Note: the PDK is modified. The flow below ran on IHP SG13G2 with a modified .lib file, in which the cells' delays, pin capacitances and power were randomly rescaled. The results are therefore not those of the original IHP SG13G2. The other PDK files (.lef, .gds, wire RC) are unchanged.

**src/rtl/jk_bank_driver_if.sv**
```systemverilog
`default_nettype none
// ============================================================================
// Module      : jk_bank_driver_if
// Description : Bundle between a JK bank driver and its environment.
//               Names carry the direction as seen from the driver.
//   tgt_i        requested bank value          tgt_valid_i  target valid
//   tgt_ready_o  driver accepts a target       q_in_i       current bank Q
//   j_o / k_o    per-bit JK excitation         busy_o       DRIVE or CHECK
//   done_o       bank reached target (pulse)   err_o        retries exhausted
//   mismatch_o   target xor Q at the last check
// Revision    : 1.0 - initial release
// ============================================================================
interface jk_bank_driver_if #(
  parameter int WIDTH = 8
);
  logic [WIDTH-1:0] tgt_i;
  logic             tgt_valid_i;
  logic             tgt_ready_o;
  logic [WIDTH-1:0] q_in_i;
  logic [WIDTH-1:0] j_o;
  logic [WIDTH-1:0] k_o;
  logic             busy_o;
  logic             done_o;
  logic             err_o;
  logic [WIDTH-1:0] mismatch_o;

  modport master (
    output tgt_i, tgt_valid_i, q_in_i,
    input  tgt_ready_o, j_o, k_o, busy_o, done_o, err_o, mismatch_o
  );

  modport slave (
    input  tgt_i, tgt_valid_i, q_in_i,
    output tgt_ready_o, j_o, k_o, busy_o, done_o, err_o, mismatch_o
  );
endinterface
`default_nettype wire

```
**src/rtl/jk_bank_driver.sv**
```systemverilog
`default_nettype none
// ============================================================================
// Module      : jk_bank_driver
// Description : Drives an external bank of JK flip-flops towards a requested
//               value, verifies the result and retries a bounded number of
//               times. IDLE -> DRIVE (one cycle) -> CHECK -> IDLE/DRIVE.
// Ports       : clk    - rising-edge clock
//               rst_n  - asynchronous active-low reset
//               bus_if - jk_bank_driver_if.slave (target handshake, bank Q,
//                        J/K excitation, status pulses, mismatch report)
// Parameters  : WIDTH      - number of flip-flops in the bank
//               MAX_RETRY  - extra drive attempts after a failed check
//               USE_TOGGLE - 1: J=K=1 on changing bits, 0: set/reset drive
// Revision    : 1.0 - initial release
// ============================================================================
module jk_bank_driver #(
  parameter int WIDTH      = 8,
  parameter int MAX_RETRY  = 2,
  parameter int USE_TOGGLE = 1
) (
  input  wire              clk,
  input  wire              rst_n,
  jk_bank_driver_if.slave  bus_if
);

  localparam int RW = (MAX_RETRY > 0) ? $clog2(MAX_RETRY + 1) : 1;
  localparam logic [RW-1:0] C_MAX_RETRY = RW'(MAX_RETRY);

  typedef enum logic [1:0] {
    S_IDLE  = 2'd0,
    S_DRIVE = 2'd1,
    S_CHECK = 2'd2
  } state_t;

  state_t           state_q;
  logic [WIDTH-1:0] target_q;
  logic [WIDTH-1:0] j_q, k_q;
  logic [WIDTH-1:0] mismatch_q;
  logic [RW-1:0]    retry_q;
  logic             done_q, err_q;

  // On the accept edge the target register is not loaded yet, so the
  // excitation is computed from the incoming target; on a retry it comes
  // from the latched target.
  logic [WIDTH-1:0] drive_tgt;
  logic [WIDTH-1:0] diff;
  logic [WIDTH-1:0] j_d, k_d;

  assign drive_tgt = (state_q == S_IDLE) ? bus_if.tgt_i : target_q;
  assign diff      = drive_tgt ^ bus_if.q_in_i;

  // Bits that already match are held (J=K=0) in both drive styles.
  generate
    if (USE_TOGGLE != 0) begin : g_toggle
      assign j_d = diff;
      assign k_d = diff;
    end else begin : g_setreset
      assign j_d = diff & drive_tgt;
      assign k_d = diff & ~drive_tgt;
    end
  endgenerate

  always_ff @(posedge clk or negedge rst_n) begin
    if (!rst_n) begin
      state_q    <= S_IDLE;
      target_q   <= '0;
      j_q        <= '0;
      k_q        <= '0;
      mismatch_q <= '0;
      retry_q    <= '0;
      done_q     <= 1'b0;
      err_q      <= 1'b0;
    end else begin
      // Excitation and status pulses default to inactive; only the edges
      // entering DRIVE or leaving CHECK override them.
      j_q    <= '0;
      k_q    <= '0;
      done_q <= 1'b0;
      err_q  <= 1'b0;
      case (state_q)
        S_IDLE: begin
          if (bus_if.tgt_valid_i) begin
            target_q   <= bus_if.tgt_i;
            retry_q    <= '0;
            mismatch_q <= '0;
            j_q        <= j_d;
            k_q        <= k_d;
            state_q    <= S_DRIVE;
          end
        end
        S_DRIVE: begin
          state_q <= S_CHECK;
        end
        S_CHECK: begin
          mismatch_q <= target_q ^ bus_if.q_in_i;
          if (bus_if.q_in_i == target_q) begin
            done_q  <= 1'b1;
            state_q <= S_IDLE;
          end else if (retry_q < C_MAX_RETRY) begin
            retry_q <= retry_q + RW'(1);
            j_q     <= j_d;
            k_q     <= k_d;
            state_q <= S_DRIVE;
          end else begin
            err_q   <= 1'b1;
            state_q <= S_IDLE;
          end
        end
        default: begin
          state_q <= S_IDLE;
        end
      endcase
    end
  end

  assign bus_if.tgt_ready_o = (state_q == S_IDLE);
  assign bus_if.busy_o      = (state_q != S_IDLE);
  assign bus_if.j_o         = j_q;
  assign bus_if.k_o         = k_q;
  assign bus_if.done_o      = done_q;
  assign bus_if.err_o       = err_q;
  assign bus_if.mismatch_o  = mismatch_q;

endmodule
`default_nettype wire

```
**src/flat_wrapper.sv**
```systemverilog
// flat-port wrapper written by rule: the top's interface ports become plain ports
module jk_bank_driver_flat 
#(
  parameter int WIDTH      = 8,
  parameter int MAX_RETRY  = 2,
  parameter int USE_TOGGLE = 1
)
  (clk, rst_n, bus_if_tgt_i, bus_if_tgt_valid_i, bus_if_q_in_i, bus_if_tgt_ready_o, bus_if_j_o, bus_if_k_o, bus_if_busy_o, bus_if_done_o, bus_if_err_o, bus_if_mismatch_o);
  jk_bank_driver_if #(.WIDTH(WIDTH)) bus_if_i ();
  input  wire clk;
  input  wire rst_n;
  input wire logic [$bits(bus_if_i.tgt_i)-1:0] bus_if_tgt_i;
  input wire logic [$bits(bus_if_i.tgt_valid_i)-1:0] bus_if_tgt_valid_i;
  input wire logic [$bits(bus_if_i.q_in_i)-1:0] bus_if_q_in_i;
  output wire logic [$bits(bus_if_i.tgt_ready_o)-1:0] bus_if_tgt_ready_o;
  output wire logic [$bits(bus_if_i.j_o)-1:0] bus_if_j_o;
  output wire logic [$bits(bus_if_i.k_o)-1:0] bus_if_k_o;
  output wire logic [$bits(bus_if_i.busy_o)-1:0] bus_if_busy_o;
  output wire logic [$bits(bus_if_i.done_o)-1:0] bus_if_done_o;
  output wire logic [$bits(bus_if_i.err_o)-1:0] bus_if_err_o;
  output wire logic [$bits(bus_if_i.mismatch_o)-1:0] bus_if_mismatch_o;
  assign bus_if_i.tgt_i = bus_if_tgt_i;
  assign bus_if_i.tgt_valid_i = bus_if_tgt_valid_i;
  assign bus_if_i.q_in_i = bus_if_q_in_i;
  assign bus_if_tgt_ready_o = bus_if_i.tgt_ready_o;
  assign bus_if_j_o = bus_if_i.j_o;
  assign bus_if_k_o = bus_if_i.k_o;
  assign bus_if_busy_o = bus_if_i.busy_o;
  assign bus_if_done_o = bus_if_i.done_o;
  assign bus_if_err_o = bus_if_i.err_o;
  assign bus_if_mismatch_o = bus_if_i.mismatch_o;
  jk_bank_driver #(.WIDTH(WIDTH), .MAX_RETRY(MAX_RETRY), .USE_TOGGLE(USE_TOGGLE)) u_core (.clk(clk), .rst_n(rst_n), .bus_if(bus_if_i));
endmodule
```
**config.mk**
```make
export PLATFORM = ihp-sg13g2
export DESIGN_NAME = jk_bank_driver_flat
export DESIGN_NICKNAME = d
export VERILOG_FILES = /design/src/rtl/jk_bank_driver_if.sv /design/src/rtl/jk_bank_driver.sv /design/src/flat_wrapper.sv
export SDC_FILE = /design/constraint.sdc
export NUM_CORES = 1
export LEC_CHECK = 0
export BUFFER_PORTS_ARGS = -buffer_cell sg13g2_buf_2
export CAP_MARGIN = 20
export CORE_ASPECT_RATIO = 1.4
export CORE_MARGIN = 17
export CORE_UTILIZATION = 30
export CTS_CLUSTER_DIAMETER = 50
export CTS_CLUSTER_SIZE = 6
export DETAILED_ROUTE_END_ITERATION = 10
export LIB_FILES = /design/modified/sg13g2_stdcell_typ_1p20V_25C.lib
export PLACE_DENSITY_LB_ADDON = 0.2
export SYNTH_ARGS = -nofsm -noshare
export SYNTH_HDL_FRONTEND = slang
export SYNTH_SLANG_ARGS = --single-unit
export TNS_END_PERCENT = 10
```
**constraint.sdc**
```tcl
create_clock -name clk -period 2.05 [get_ports clk]
set_clock_uncertainty 0.1 [all_clocks]
set_input_delay 0.205 -clock clk [delete_from_list [all_inputs] [get_ports clk]]
set_output_delay 0.205 -clock clk [all_outputs]
set_load 0.02 [all_outputs]
```
**ihp-sg13g2_excerpts/config.mk**
```make
# From ihp-sg13g2/config.mk (excerpt)
# The design's config.mk overrides what is set with ?=.
export DONT_USE_CELLS += \
sg13g2_lgcp_1 \
sg13g2_sighold \
sg13g2_slgcp_1 \
sg13g2_dfrbp_2
export IO_PLACER_V ?= Metal2
export IO_PLACER_H ?= Metal3
export CORE_MARGIN ?= 17.5
export PLACE_DENSITY ?= 0.65
export MIN_ROUTING_LAYER    ?= Metal2
export MAX_ROUTING_LAYER    ?= Metal5
```
**ihp-sg13g2_excerpts/tech.lef**
```lef
# From ihp-sg13g2/lef/sg13g2_tech.lef (excerpt)
LAYER Metal1
  TYPE ROUTING ;
  DIRECTION HORIZONTAL ;
  PITCH 0.42 ;
  WIDTH 0.16 ;
END Metal1
LAYER Metal2
  TYPE ROUTING ;
  DIRECTION VERTICAL ;
  PITCH 0.48 ;
  WIDTH 0.20 ;
END Metal2
LAYER Metal3
  TYPE ROUTING ;
  DIRECTION HORIZONTAL ;
  PITCH 0.42 ;
  WIDTH 0.20 ;
END Metal3
LAYER Metal4
  TYPE ROUTING ;
  DIRECTION VERTICAL ;
  PITCH 0.48 ;
  WIDTH 0.20 ;
END Metal4
LAYER Metal5
  TYPE ROUTING ;
  DIRECTION HORIZONTAL ;
  PITCH 0.42 ;
  WIDTH 0.20 ;
END Metal5
# From ihp-sg13g2/lef/sg13g2_stdcell.lef (excerpt)
SITE CoreSite
  CLASS CORE ;
  SIZE 0.48 BY 3.78 ;
END CoreSite
```
**ihp-sg13g2_excerpts/setRC.tcl**
```tcl
# From ihp-sg13g2/setRC.tcl (excerpt)
# Resistance in kohm and capacitance in pF, per um of wire. Final timing uses extracted values instead.
set_layer_rc -layer Metal2 -resistance 2.53519E-03 -capacitance 1.69121E-04
set_layer_rc -layer Metal3 -resistance 1.54329E-03 -capacitance 1.82832E-04
set_layer_rc -layer Metal4 -resistance 6.31424E-04 -capacitance 1.66454E-04
set_layer_rc -layer Metal5 -resistance 6.84051E-04 -capacitance 8.57431E-05
set_wire_rc -signal -resistance 2.07259E-03 -capacitance 1.73072E-04
set_wire_rc -clock -resistance 2.48603E-03 -capacitance 1.44812E-04
```
**ihp-sg13g2_excerpts/modified/cells.lib**
```liberty
/* Modified .lib (not the original IHP SG13G2 values) */
/* An excerpt, not the whole library; the values are the modified ones that the flow read. Cells:
   for some kinds of gate, the type with the most instances after synthesis of the first run. It
   also covers part of the worst setup path after layout of the first run. Delay tables are given
   for some arcs of that path, cut to the rows and columns near its slews and loads. Where several
   tables fit an arc's edges, the slowest sets its delay; tables that set no delay on this path are
   left out. Further tables are examples, with their first few index points only. Other cells,
   attributes and tables are omitted. */
/* /design/modified/sg13g2_stdcell_typ_1p20V_25C.lib (modified) */
library (sg13g2_stdcell_typ_1p20V_25C) {
  delay_model : table_lookup;
  capacitive_load_unit (1,pf);
  leakage_power_unit : "1pW";
  time_unit : "1ns";
  voltage_unit : "1V";
  nom_voltage : 1.2;
  power_lut_template (POWER_7x7ds1) {
    variable_1 : input_transition_time;
    variable_2 : total_output_net_capacitance;
  }
  lu_table_template (TIMING_DELAY_7x7ds1) {
    variable_1 : input_net_transition;
    variable_2 : total_output_net_capacitance;
  }
  power_lut_template (passive_POWER_7x1ds1) {
    variable_1 : input_transition_time;
  }
  cell (sg13g2_a21oi_1) {
    area : 9.072;
    cell_leakage_power : 160.268;
    pin (Y) {
      direction : "output";
      function : "!((A1*A2)+B1)";
      timing () {
        related_pin : "A1";
        timing_sense : negative_unate;
        timing_type : combinational;
        cell_rise (TIMING_DELAY_7x7ds1) {
          index_1 ("0.0186, 0.0966, 0.174");
          index_2 ("0.001, 0.0234, 0.039");
          values ( \
            "0.0464411, 0.176916, 0.266049", \
            "0.0719213, 0.20905, 0.298603", \
            "0.0858692, 0.236067, 0.326759" \
          );
        }
      }
    }
    pin (A1) {
      direction : "input";
      capacitance : 0.00235086;
    }
    pin (A2) {
      direction : "input";
      capacitance : 0.0023786;
    }
    pin (B1) {
      direction : "input";
      capacitance : 0.00224507;
    }
  }
  cell (sg13g2_buf_1) {
    area : 7.2576;
    cell_leakage_power : 163.269;
    pin (X) {
      direction : "output";
      function : "A";
      timing () {
        related_pin : "A";
        timing_sense : positive_unate;
        timing_type : combinational;
        cell_rise (TIMING_DELAY_7x7ds1) {
          index_1 ("0.0186, 0.0966, 0.174");
          index_2 ("0.001, 0.0234, 0.039, 0.0648");
          values ( \
            "0.053677, 0.12454, 0.171602, 0.249285", \
            "0.0896122, 0.161166, 0.208305, 0.285865", \
            "0.112091, 0.184441, 0.23149, 0.309181" \
          );
        }
      }
    }
    pin (A) {
      direction : "input";
      capacitance : 0.00181071;
    }
  }
  cell (sg13g2_dfrbpq_1) {
    area : 48.9888;
    cell_leakage_power : 893.403;
    pin (Q) {
      direction : "output";
      function : "IQ";
      timing () {
        related_pin : "CLK";
        timing_sense : non_unate;
        timing_type : rising_edge;
        cell_rise (TIMING_DELAY_7x7ds1) {
          index_1 ("0.0186, 0.0966, 0.174");
          index_2 ("0.001, 0.0234");
          values ( \
            "0.182885, 0.259221", \
            "0.226843, 0.303851", \
            "0.256876, 0.333742" \
          );
        }
      }
    }
    pin (CLK) {
      direction : "input";
      capacitance : 0.00210496;
      internal_power () {
        rise_power (passive_POWER_7x1ds1) {
          index_1 ("0.0186, 0.0966");
          values ( \
            "0.0156865, 0.0151379" \
          );
        }
      }
    }
    pin (D) {
      direction : "input";
      capacitance : 0.00107891;
    }
    pin (RESET_B) {
      direction : "input";
      capacitance : 0.00386586;
    }
    ff (IQ,IQN) {
      clear : "RESET_B'";
      clocked_on : "CLK";
      next_state : "D";
    }
  }
  cell (sg13g2_inv_1) {
    area : 5.4432;
    cell_leakage_power : 67.4134;
    pin (Y) {
      direction : "output";
      function : "!(A)";
      timing () {
        related_pin : "A";
        timing_sense : negative_unate;
        timing_type : combinational;
        cell_rise (TIMING_DELAY_7x7ds1) {
          index_1 ("0.0186, 0.0966");
          index_2 ("0.001, 0.0234, 0.039");
          values ( \
            "0.0259115, 0.10697, 0.161453", \
            "0.0501901, 0.160498, 0.217151" \
          );
        }
      }
    }
    pin (A) {
      direction : "input";
      capacitance : 0.00203589;
    }
  }
  cell (sg13g2_mux2_1) {
    area : 18.144;
    cell_leakage_power : 268.51;
    pin (X) {
      direction : "output";
      function : "(!S*A0)+(S*A1)";
      timing () {
        related_pin : "S";
        timing_sense : negative_unate;
        timing_type : combinational;
        when : "(A0 * !A1)";
        cell_fall (TIMING_DELAY_7x7ds1) {
          index_1 ("0.0186, 0.0966, 0.174, 0.3294");
          index_2 ("0.001, 0.0234");
          values ( \
            "0.108113, 0.159654", \
            "0.134154, 0.185638", \
            "0.150747, 0.202139", \
            "0.17455, 0.226015" \
          );
        }
      }
      internal_power () {
        related_pin : "S";
        rise_power (POWER_7x7ds1) {
          index_1 ("0.0186, 0.0966");
          index_2 ("0.001, 0.0234, 0.039");
          values ( \
            "0.0137059, 0.0142806, 0.0143222", \
            "0.013568, 0.0141136, 0.0142017" \
          );
        }
      }
    }
    pin (A0) {
      direction : "input";
      capacitance : 0.002002;
    }
    pin (A1) {
      direction : "input";
      capacitance : 0.00207692;
    }
    pin (S) {
      direction : "input";
      capacitance : 0.00363622;
    }
  }
  cell (sg13g2_nand2_1) {
    area : 7.2576;
    cell_leakage_power : 149.492;
    pin (Y) {
      direction : "output";
      function : "!(A*B)";
    }
    pin (A) {
      direction : "input";
      capacitance : 0.00245304;
    }
    pin (B) {
      direction : "input";
      capacitance : 0.0025314;
    }
  }
  cell (sg13g2_nand4_1) {
    area : 10.8864;
    pin (Y) {
      direction : "output";
      function : "!(A*B*C*D)";
      timing () {
        related_pin : "D";
        timing_sense : negative_unate;
        timing_type : combinational;
        cell_fall (TIMING_DELAY_7x7ds1) {
          index_1 ("0.0186, 0.0966, 0.174");
          index_2 ("0.001, 0.0234");
          values ( \
            "0.0970589, 0.305241", \
            "0.127289, 0.339282", \
            "0.148005, 0.36672" \
          );
        }
      }
    }
    pin (A) {
      direction : "input";
      capacitance : 0.00244038;
    }
    pin (B) {
      direction : "input";
      capacitance : 0.00255879;
    }
    pin (C) {
      direction : "input";
      capacitance : 0.00257471;
    }
    pin (D) {
      direction : "input";
      capacitance : 0.00254944;
    }
  }
  cell (sg13g2_nor2_1) {
    area : 7.2576;
    cell_leakage_power : 146.775;
    pin (Y) {
      direction : "output";
      function : "!(A+B)";
      timing () {
        related_pin : "A";
        timing_sense : negative_unate;
        timing_type : combinational;
        cell_rise (TIMING_DELAY_7x7ds1) {
          index_1 ("0.0186, 0.0966");
          index_2 ("0.001, 0.0234, 0.039");
          values ( \
            "0.0364947, 0.150438, 0.228546", \
            "0.0570812, 0.177515, 0.255885" \
          );
        }
      }
    }
    pin (A) {
      direction : "input";
      capacitance : 0.0022197;
    }
    pin (B) {
      direction : "input";
      capacitance : 0.00213091;
    }
  }
  cell (sg13g2_o21ai_1) {
    area : 9.072;
    cell_leakage_power : 286.206;
    pin (Y) {
      direction : "output";
      function : "!((A1+A2)*B1)";
      timing () {
        related_pin : "A1";
        timing_sense : negative_unate;
        timing_type : combinational;
        cell_rise (TIMING_DELAY_7x7ds1) {
          index_1 ("0.174, 0.3294, 0.6408");
          index_2 ("0.001, 0.0234, 0.039");
          values ( \
            "0.143494, 0.357544, 0.493667", \
            "0.176627, 0.421496, 0.563335", \
            "0.223098, 0.527982, 0.687615" \
          );
        }
      }
    }
    pin (A1) {
      direction : "input";
      capacitance : 0.00222522;
    }
    pin (A2) {
      direction : "input";
      capacitance : 0.0022048;
    }
    pin (B1) {
      direction : "input";
      capacitance : 0.00211836;
    }
  }
  cell (sg13g2_xnor2_1) {
    area : 14.5152;
    cell_leakage_power : 389.534;
    pin (Y) {
      direction : "output";
      function : "!(A^B)";
      timing () {
        related_pin : "B";
        timing_sense : non_unate;
        timing_type : combinational;
        cell_rise (TIMING_DELAY_7x7ds1) {
          index_1 ("0.0186, 0.0966");
          index_2 ("0.001, 0.0234");
          values ( \
            "0.0419546, 0.160387", \
            "0.0671408, 0.192438" \
          );
        }
      }
      internal_power () {
        related_pin : "B";
        rise_power (POWER_7x7ds1) {
          index_1 ("0.0186, 0.0966");
          index_2 ("0.001, 0.0234");
          values ( \
            "0.0106592, 0.0106149", \
            "0.0102074, 0.0104187" \
          );
        }
      }
    }
    pin (A) {
      direction : "input";
      capacitance : 0.00489096;
    }
    pin (B) {
      direction : "input";
      capacitance : 0.00442683;
    }
  }
}
```
The following results are with the modified .lib, not the original.
---- The excerpt's cells in the synthesized netlist of the first run ----
instances and area
  cell type        number  area (µm²)
  dfrbpq_1         30      1469.7
  mux2_1           17      308.4
  xnor2_1          16      232.2
  o21ai_1          12      108.9
  nand2_1          11      79.8
  buf_1            10      72.6
  a21oi_1          9       81.6
  nor2_1           4       29.0
  inv_1            4       21.8
  nand4_1          2       21.8
  other types (6)  7       90.7
  total            122     2516.6

---- Worst setup path after layout of the first run, arc by arc ----
With extracted wires. A load is pins plus wire; the timer also models wire resistance, so a delay can differ from the table's value at that load.
launch
  kind .................................... register to register
  launch clock arrival .................... 0.2224 ns
arc by arc
  cell type  timing arc  transitions   wire delay to the input (ns)  input transition (ns)  fanout  output load (pF)  cell delay (ns)  arrival at the output (ns)
  dfrbpq_1   CLK -> Q    rise -> rise  0.0000                        0.0349                 3       0.0149            0.2394           0.4618
  xnor2_1    B -> Y      rise -> rise  0.0003                        0.0806                 2       0.0117            0.1210           0.5832
  nand4_1    D -> Y      rise -> fall  0.0002                        0.1132                 3       0.0126            0.2424           0.8257
  o21ai_1    A1 -> Y     fall -> rise  0.0002                        0.2020                 1       0.0024            0.1637           0.9896
  buf_1      A -> X      rise -> rise  0.0000                        0.1075                 5       0.0190            0.1504           1.1400
  buf_1      A -> X      rise -> rise  0.0001                        0.0927                 6       0.0270            0.1700           1.3101
  mux2_1     S -> X      rise -> fall  0.0005                        0.1256                 1       0.0014            0.1414           1.4519
end of the path
  data arrival time ....................... 1.4519 ns
  data required time ...................... 2.0468 ns
  setup slack ............................. 0.5949 ns

The following results are with the modified .lib, not the original.
==> run metrics, run 1 <==
status finished clean; initial core utilization 31.0%; Worst Path Buf+Inv 2; gr ovfl total 0; main flop type after synthesis dfrbpq_1; synthesized area per cell 20.6 µm²; DR WL/cell 27.2 µm; core area 8130 µm²; CTS root buffer buf_4; Die W 111 µm; Worst EP required 2050 ps; RSZ-0062 raised after global routing no; max-fanout violation count 0; CP top delay family buffers and inverters; tap cells 0; Die Span Y 142 µm; Worst setup EP type register; Port Buffers 46; Pwr Density 922 nW/µm²; post-CTS sizing 0; DP Wirelength 3870 µm; Sum Neg Setup Slack 0 ps; Worst slew margin 82.4%; Routed Antenna Nets 0; vias per cell 5.51; Hold Path Class primary input to register; fin util 37.3%; post-CTS setup buffers 0; Worst path slowest cell dfrbpq_1; Critical Path AT 1450 ps; Skew-Pair Late Insertion Delay 230 ps; Critical Path Max Stage Delay 240 ps; Synth Instances 122; # rows 28; vias 969; Max Fanout on Critical Path 6; Worst Setup Slack, final 595 ps; DRC viols 0; max cap viols 0; post-route clock period utilization 71.0%; die area 15900 µm²; synth cell count leaders 30 x dfrbpq_1, 17 x mux2_1, 16 x xnor2_1; I/O pins 47; GRT Total Usage 4.62%; crit path cell chain xnor2_1 -> nand4_1 -> o21ai_1 -> buf_1 -> buf_1 -> mux2_1; Finish-stage setup viols 0; Setup CP Type register to register; dpl ws 569 ps; first-pass GRT wire length 7600 µm; CP Launch Type register; Peak VDD IR 5.73 mV; Placed Cells 165; vias in the first global route 1107; initial antenna violation count 0; Hold Violations, Final 0; largest net degree at the start of global routing 9; Yosys reg bits 30; GP Congestion 0.506; min Tclk post-route 1460 ps; clk buf depth 2; final wirelength 4790 µm; post-synth top area share 58.4%; htree depth 3; Syn. warnings 1; Area contributors post-synth dfrbpq_1 58%, mux2_1 12%, xnor2_1 9.2%, o21ai_1 4.3%, a21oi_1 3.2%; CTS tree done; Pre-antenna DRT Iters 4; unique cell type count in the Yosys netlist 16; cts bufs inserted 9; Diodes inserted 0; Num Clock Sinks 30; hold buffer count at cts 0; fin cells 176; Seq/Total Area, Yosys 58.4%; f_max 687 MHz; Pins Over Slew Limit 0; drt initial violations 49; fraction of layout cells with a size suffix above 1 33.0%; Layout Nets 195; Clk pin slew, worst setup/hold paths 40 ps; slew at the pin with the worst max-slew slack 441 ps; Synth Cell Area 2520 µm²; count leader, synth dfrbpq_1; R2R Setup Slk 590 ps; most used cell, CP buf_1; Leakage 0.541 µW; syn nets 141; Synth area leader dfrbpq_1; area growth from synthesis to layout 20.4%
## layer usage
layer	share of wire, %	wire (µm)	GRT usage [%]	vias to the layer above
Metal1	-	-	-	534
Metal2	60	2890	13.2	433
Metal3	39	1890	6.26	2
Metal4	0.27	13	0	0
Metal5	0	0	0	-
## final cells by class
type | count | area, µm²
Clock buffer | 11 | 149
Fill cell | 544 | 5100
Inverter | 4 | 21.8
Multi-Input combinational cell | 75 | 900
Sequential cell | 30 | 1470
Timing Repair Buffer | 56 | 490
## report_power, final
part           total (µW)  internal, µW  switching (µW)
sequential           1610          1540            71.1
combinational         814           474             340
clock                 364           244             119
## cell families after synthesis
| group | Yosys count | share of synthesized area [%] |
|---|---|---|
| xor gates and xnor gates | 16 | 9.23 |
| AOI/OAI and AO/OA | 21 | 7.57 |
| buffers and inverters | 17 | 5.84 |
| DFF | 30 | 58.4 |
| and+or+nand+nor | 21 | 6.71 |
| muxes | 17 | 12.3 |
## state kept, by name, summed over array words and instances, names as in the netlist
| name | cells |
|---|---|
| u_core.bus_if.mismatch_o | 8 |
| u_core.bus_if.done_o | 1 |
| u_core.retry_q | 2 |
| u_core.bus_if.err_o | 1 |
| u_core.state_q | 2 |
| u_core.bus_if.j_o | 8 |
| u_core.target_q | 8 |
## worst paths after layout
check | from | endpoint | depth (start not counted)
min reg2reg | u_core.state_q[1]$_DFFE_PN0P_ | u_core.state_q[1]$_DFFE_PN0P_ | 1
min in group asynchronous | rst_n | u_core.bus_if.done_o$_DFF_PN0_ | 1
min | bus_if_tgt_i[5] | u_core.target_q[5]$_DFFE_PN0P_ | 2
max reg2reg | u_core.target_q[7]$_DFFE_PN0P_ | u_core.retry_q[0]$_DFFE_PN0P_ | 6
max in group asynchronous | rst_n | u_core.bus_if.j_o[4]$_DFF_PN0_ | 3
max | u_core.target_q[7]$_DFFE_PN0P_ | u_core.retry_q[0]$_DFFE_PN0P_ | 6
## placed cells by master, fill, tap and decap left out
cell type / n
a21oi_1: 9
buf_1: 10
buf_2: 48
buf_4: 9
dfrbpq_1: 30
inv_1: 4
mux2_1: 17
nand2_1: 11
nand2_2: 1
nand2b_1: 1
nand4_1: 2
nor2_1: 4
nor2b_1: 1
nor3_1: 1
o21ai_1: 12
xnor2_1: 16
## stage by stage
stage / area (µm²) / total power (µW) / hold WS, ps
floorplan: 2520 / 2230 / 185
global placement: 2880 / 2460 / 206
detailed placement: 2880 / 2450 / 211
CTS: 3030 / 2810 / 49.6
global route: 3030 / 2920 / 41.2
finish: 3030 / 2790 / 59.6
Note: power is estimated with default switching activity, not from simulation.
==> run 2: changes to the inputs <==
ABC_AREA = 1   (was unset)
clock period = 1.2 ns   (was 2.05 ns; I/O delays follow)
The following results are with the modified .lib, not the original.
==> run 2 against run 1 <==
Against the previous run:
- via count grew 19%
- clock power rose by 71%
- combinational power grew 98%
- critical path type is now primary input to register
- largest power group unchanged
- critical path depth up 4
- highest routed layer unchanged
- critical endpoint is now u_core.state_q[0]$_DFFE_PN0P_
==> run metrics, run 2 <==
final wirelength 5420 µm (+13%); vias 1153 (+19%); final instance area 3440 µm² (+14%); drt initial violations 44 (-10%); Hold Violations, Final 0 (unchanged); Pre-antenna DRT Iters 4 (unchanged); count leader, synth nor2_1; Top Layer Used Metal4; Pins Over Slew Limit 0 (unchanged); Peak VDD IR 8.35 mV (+46%); Critical Path Max Stage Delay 380 ps (+140 ps); core area 8330 µm² (+2.5%); Finish-stage setup viols 0 (unchanged); Layout Nets 252 (+29%); DRC viols 0 (unchanged); CTS root buffer buf_4; Num Clock Sinks 30 (unchanged); post-synthesis compound-gate area fraction 9.88% (+2.3 points); Leakage 0.532 µW (-1.7%); most used cell, CP buf_2; tap cells 0 (unchanged); routed length on Metal4 6 µm (-54%); Die Span Y 145 µm (+1.6%); htree depth 3 (unchanged); commonest non-fill, non-tap cell in the layout buf_2; min Tclk post-route 1160 ps; Routed Antenna Nets 0 (unchanged); Metal3 Wirelength 1920 µm (+1.9%); Placed Cells 204 (+24%); DR WL/cell 23.2 µm (-15%); CP Launch Type primary input; largest net degree at the start of global routing 9 (unchanged); slew at the pin with the worst max-slew slack 177 ps (-264 ps); first-pass GRT wire length 8210 µm (+8.0%); post-route clock period utilization 96.4%; Port Buffers 46 (unchanged); Pwr Density 1480 nW/µm² (+61%); max cap viols 0 (unchanged); fraction of layout cells with a size suffix above 1 31.3% (-1.6 points); post-synthesis simple-gate area fraction 16.5% (+9.8 points); Die W 113 µm (+1.5%); Synth Cell Area 2620 µm² (+4.3%); synthesized area per cell 16.6 µm² (-20%); Clk pin slew, worst setup/hold paths 40 ps (about the same); CTS tree done; Post-DP Area 3020 µm² (+4.7%); f_max 864 MHz; Metal2 wire length 3490 µm (+21%); Worst setup EP type register; max-fanout violation count 0 (unchanged); Multi-input gate area 909 µm² (+1.0%); Hold Path Class primary input to register; gr ovfl total 0 (unchanged); Max Fanout on Critical Path 5 (-1); XOR/XNOR share of the synthesized area 8.30% (-0.93 points); post-synthesis mux area share 0% (-12 points); Sum Neg Setup Slack 0 ps (unchanged); GP Congestion 0.474 (-6.2%); syn nets 177 (+26%); unique cell type count in the Yosys netlist 21 (+5); most frequent cells in the layout 50 x buf_2, 34 x nor2_1, 30 x dfrbpq_1, 21 x inv_1, 17 x a21oi_1; storage element area 1470 µm² (unchanged); Critical Path AT 1160 ps (-290 ps); cts bufs inserted 9 (unchanged); # rows 28 (unchanged); post-synth top area share 56.0% (-2.4 points); Diodes inserted 0 (unchanged); initial core utilization 31.5% (+0.53 points); Worst path slowest cell dlygate4sd3_1; largest family of logic cells by synthesized area simple AND/OR/NAND/NOR gates; area growth from synthesis to layout 31.3%; GRT Total Usage 4.87% (+0.24 points); Seq/Total Area, Yosys 56.0% (-2.4 points); Setup CP Type primary input to register; # fillers 536 (-1.5%); Synth area leader dfrbpq_1; status finished clean; I/O pins 47 (unchanged); Overall Power 5100 µW (+83%); DP Wirelength 4170 µm (+7.8%); Skew-Pair Late Insertion Delay 230 ps (about the same); clk buf depth 2 (unchanged); vias in the first global route 1205 (+8.9%); Syn. warnings 1 (unchanged); Worst EP required 1200 ps (-850 ps); Area contributors post-synth dfrbpq_1 56%, nor2_1 9.4%, a21oi_1 5.9%, xnor2_1 4.4%, inv_1 4.4%; main flop type after synthesis dfrbpq_1; vias per cell 4.95 (-10%); Yosys reg bits 30 (unchanged); die area 16400 µm² (+3.1%); Worst slew margin 92.9% (+11 points); initial antenna violation count 0 (unchanged); fin util 41.3% (+4.1 points); synth cell count leaders 34 x nor2_1, 30 x dfrbpq_1, 21 x inv_1; RSZ-0062 raised after global routing no; fin cells 233 (+32%); Synth Instances 158 (+30%); crit path cell chain dlygate4sd3_1 -> buf_2 -> xor2_1 -> nor2_1 -> nand2_2 -> nor2_2 -> nor3_2 -> nor2b_2 -> buf_2 -> inv_1
run 2: cell types whose count changed after synthesis, sizes merged, moves of 2 or more:
cell and change:
a22oi +8, nand4 -2, a21oi +8, inv +19, mux2 -17, nand2 -8
nor2 +35, nor3 +3, o21ai -10, xor2 +7, xnor2 -8
run 2: per-layer routing:
| metal | GRT usage (%) | vias to the layer above |
|---|---|---|
| Metal1 | - | 662 |
| Metal2 | 13.8 | 489 |
| Metal3 | 6.36 | 2 |
| Metal4 | 0 | 0 |
| Metal5 | 0 | - |
run 2: timing repair:
| action | CTS | global route |
|---|---|---|
| resized for setup | 0 | 1 |
| setup buffers | 0 | 2 |
| hold buffers | 15 | 1 |
| hold endpoints to repair | 15 | 1 |
| setup endpoints to repair | 0 | 4 |
run 2: where the power goes:
| group | switching [µW] | internal [µW] |
|---|---|---|
| registers | 137 | 2730 |
| clock network | 207 | 417 |
| logic | 776 | 834 |
run 2: cells by family (layout without fill, tap and decap cells):
logic type / count (synthesis) / after routing
flops: 30 / 30
xor+xnor: 15 / 15
simple gates: 51 / 51
compound gates: 27 / 27
buf+inv: 35 / 110
run 2: path summary, 6_finish.rpt:
| check | start | end | slack (ps) | depth (start not counted) |
|---|---|---|---|---|
| max | bus_if_q_in_i[7] | u_core.state_q[0]$_DFFE_PN0P_ | 40 | 10 |
| max reg2reg | u_core.state_q[1]$_DFFE_PN0P_ | u_core.bus_if.j_o[7]$_DFF_PN0_ | 160 | 7 |
| min in group asynchronous | rst_n | u_core.bus_if.mismatch_o[1]$_DFFE_PN0P_ | 30 | 1 |
| min | bus_if_tgt_valid_i | u_core.target_q[0]$_DFFE_PN0P_ | 20 | 3 |
| max in group asynchronous | rst_n | u_core.bus_if.j_o[4]$_DFF_PN0_ | 710 | 2 |
| min reg2reg | u_core.state_q[1]$_DFFE_PN0P_ | u_core.state_q[1]$_DFFE_PN0P_ | 230 | 1 |
run 2: layout make-up:
type                       count  area share (%)
sequential                    30            42.7
multi-input combinational     93            26.4
timing repair buffer          76            22.8
clock buffer                  11            4.32
inverter                      23            3.85
run 2: worst max-delay path, delay by kind of cell:
| family | cells | cell delay (ps) |
|---|---|---|
| buf+inv | 4 | 630 |
| simple gates | 5 | 300 |
| xor+xnor | 1 | 100 |
run 2: per-stage QoR:
step,setup slack [ps],hold WS [ps]
floorplan,245,126
global placement,137,201
detailed placement,123,204
CTS,7.39,3.57
global route,13.5,7.97
finish,43.2,20.1
==> run 3: changes to the inputs <==
HOLD_SLACK_MARGIN = 0.12   (was unset)
The following results are with the modified .lib, not the original.
==> run 3 against run 2 <==
Against the previous run:
- the flow now finishes with violations (negative hold slack)
- register-to-register slack got worse by 110 ps
- routed wire length increased by 1.8%
- clock-buffer cell count unchanged
- sequential cell count unchanged
- worst setup slack got worse by 30 ps
- global-route usage increased by 0.10 points
- non-clock buffer count increased by 3
- combinational power increased by 8%
- maximum frequency decreased by 2.6%
- first-iteration DRC count increased by 27%
- die area unchanged
==> run metrics, run 3 (same netlist as run 2, synthesis figures left out) <==
Hold Crit Depth 3 (unchanged); capture point of the worst reg-to-reg path u_core.bus_if.mismatch_o[2]$_DFFE_PN0P_; storage element area 1470 µm² (unchanged); Worst slew margin 93.0% (about the same); Pins Over Slew Limit 0 (unchanged); Top Layer Used Metal4; max cap viols 0 (unchanged); largest net degree at the start of global routing 9 (unchanged); post-CTS setup buffers 0 (unchanged); # fillers 532 (-0.75%); initial core utilization 31.5% (unchanged); min Tclk post-route 1190 ps (+30.4 ps); Sum Neg Setup Slack 0 ps (unchanged); area growth from synthesis to layout 34.2%; Leakage 0.525 µW (-1.3%); GP Congestion 0.474 (unchanged); gr ovfl total 0 (unchanged); CTS root buffer buf_4; Skew-Pair Late Insertion Delay 230 ps (about the same); DRC viols 0 (unchanged); most frequent cells in the layout 48 x buf_2, 34 x nor2_1, 30 x dfrbpq_1, 21 x inv_1, 19 x dlygate4sd3_1; Peak VDD IR 7.71 mV (-7.7%); htree depth 3 (unchanged); initial antenna violation count 0 (unchanged); Pre-antenna DRT Iters 4 (unchanged); Worst path slowest cell dlygate4sd3_1; clk buf depth 2 (unchanged); max-fanout violation count 0 (unchanged); fin cells 236 (+1.3%); CP Launch Type primary input; hold_ws -11.7 ps (-31.8 ps); routed length on Metal4 41 µm (+580%); Setup CP Type primary input to register; die area 16400 µm² (unchanged); Layout Nets 255 (+1.2%); crit path cell chain dlygate4sd3_1 -> buf_2 -> xor2_1 -> nor2_2 -> nand2_2 -> nor2_2 -> nor3_2 -> nor2b_2 -> buf_8 -> nor2_1; Hold Violations, Final 1 (+1); Die Span Y 145 µm (unchanged); status finished with violations; Pwr Density 1490 nW/µm² (+0.52%); Die W 113 µm (unchanged); worst r2r path cells 4 (-3); DR WL/cell 23.3 µm (+0.46%); vias 1181 (+2.4%); Metal2 wire length 3520 µm (+0.92%); vias in the first global route 1222 (+1.4%); Critical Path Stages 10 (unchanged); Overall Power 5240 µW (+2.7%); Num Clock Sinks 30 (unchanged); commonest non-fill, non-tap cell in the layout buf_2; Placed Cells 204 (unchanged); RSZ-0062 raised after global routing yes; CP top delay family buffers and inverters; Port Buffers 46 (unchanged); f_max 842 MHz (-2.6%); core area 8330 µm² (unchanged); Diodes inserted 0 (unchanged); R2R Setup Slk 50 ps (-110 ps); I/O pins 47 (unchanged); Critical Path AT 1190 ps (+30 ps); DP Wirelength 4170 µm (unchanged); slew at the pin with the worst max-slew slack 177 ps (-0.299 ps); Worst setup EP type register; CTS tree done; first-pass GRT wire length 8390 µm (+2.2%); Routed Antenna Nets 0 (unchanged); tap cells 0 (unchanged); GRT Total Usage 4.97% (+0.10 points); Multi-input gate area 909 µm² (unchanged); Metal3 Wirelength 1950 µm (+1.5%); Critical Path Max Stage Delay 380 ps (about the same); Critical Path End u_core.bus_if.j_o[3]$_DFF_PN0_; Finish-stage setup viols 0 (unchanged); Worst Setup SP bus_if_q_in_i[0]; Worst Path Buf+Inv 3 (-1); cts bufs inserted 9 (unchanged); Clk pin slew, worst setup/hold paths 40 ps (about the same); reg-to-reg critical path startpoint u_core.target_q[2]$_DFFE_PN0P_; worst hold start bus_if_q_in_i[6]; Hold Path Class primary input to register; # rows 28 (unchanged); Worst EP required 1200 ps (about the same); fraction of layout cells with a size suffix above 1 30.5% (-0.82 points); post-route clock period utilization 98.9% (+2.5 points); drt initial violations 56 (+27%); Max Fanout on Critical Path 7 (+2); failing checks negative hold slack; most used cell, CP nor2_2; vias per cell 5.00 (+1.1%); final wirelength 5510 µm (+1.8%); fin util 42.2% (+0.91 points)
==> run 3: worst min-delay path, cell delays in order <==
cell	delay, ps
buf_2	70
xnor2_1	70
nor2_1	30
==> run 3: layout make-up <==
cell class,count,share of cell area [%]
clock buffer,11,4.23
timing repair buffer,79,24.4
sequential,30,41.8
multi-input combinational,93,25.8
inverter,23,3.76
==> run 3: report_power, final <==
group / internal [µW] / switching [µW]
registers: 2730 / 137
logic: 952 / 792
clock network: 417 / 214
==> run 3: per-layer routing <==
metal,vias to the layer above,global-route usage (%)
Metal5,-,0
Metal4,0,0
Metal3,9,6.36
Metal2,502,14.3
Metal1,670,-
==> run 3: through the flow <==
step                setup WS [ps]  cell area [µm²]
floorplan                     245             2620
global placement              137             3020
detailed placement            123             3020
CTS                          7.39             3490
global route                -23.8             3520
finish                       12.8             3520
==> run 3: timing repair <==
action | in CTS | in global routing
hold buffers | 20 | 1
gates resized for setup | 0 | 4
hold endpoints to repair | 25 | 5
endpoints found under the setup margin | 0 | 6
==> run 3: worst min-delay path by stage <==
stage                                           endpoint  slack, ps
after global placement    u_core.target_q[2]$_DFFE_PN0P_        200
after floorplan           u_core.bus_if.done_o$_DFF_PN0_        130
after detailed placement  u_core.target_q[7]$_DFFE_PN0P_        200
after CTS                 u_core.bus_if.j_o[6]$_DFF_PN0_        -20
after global routing      u_core.bus_if.j_o[6]$_DFF_PN0_        -20
final                     u_core.bus_if.j_o[6]$_DFF_PN0_        -10
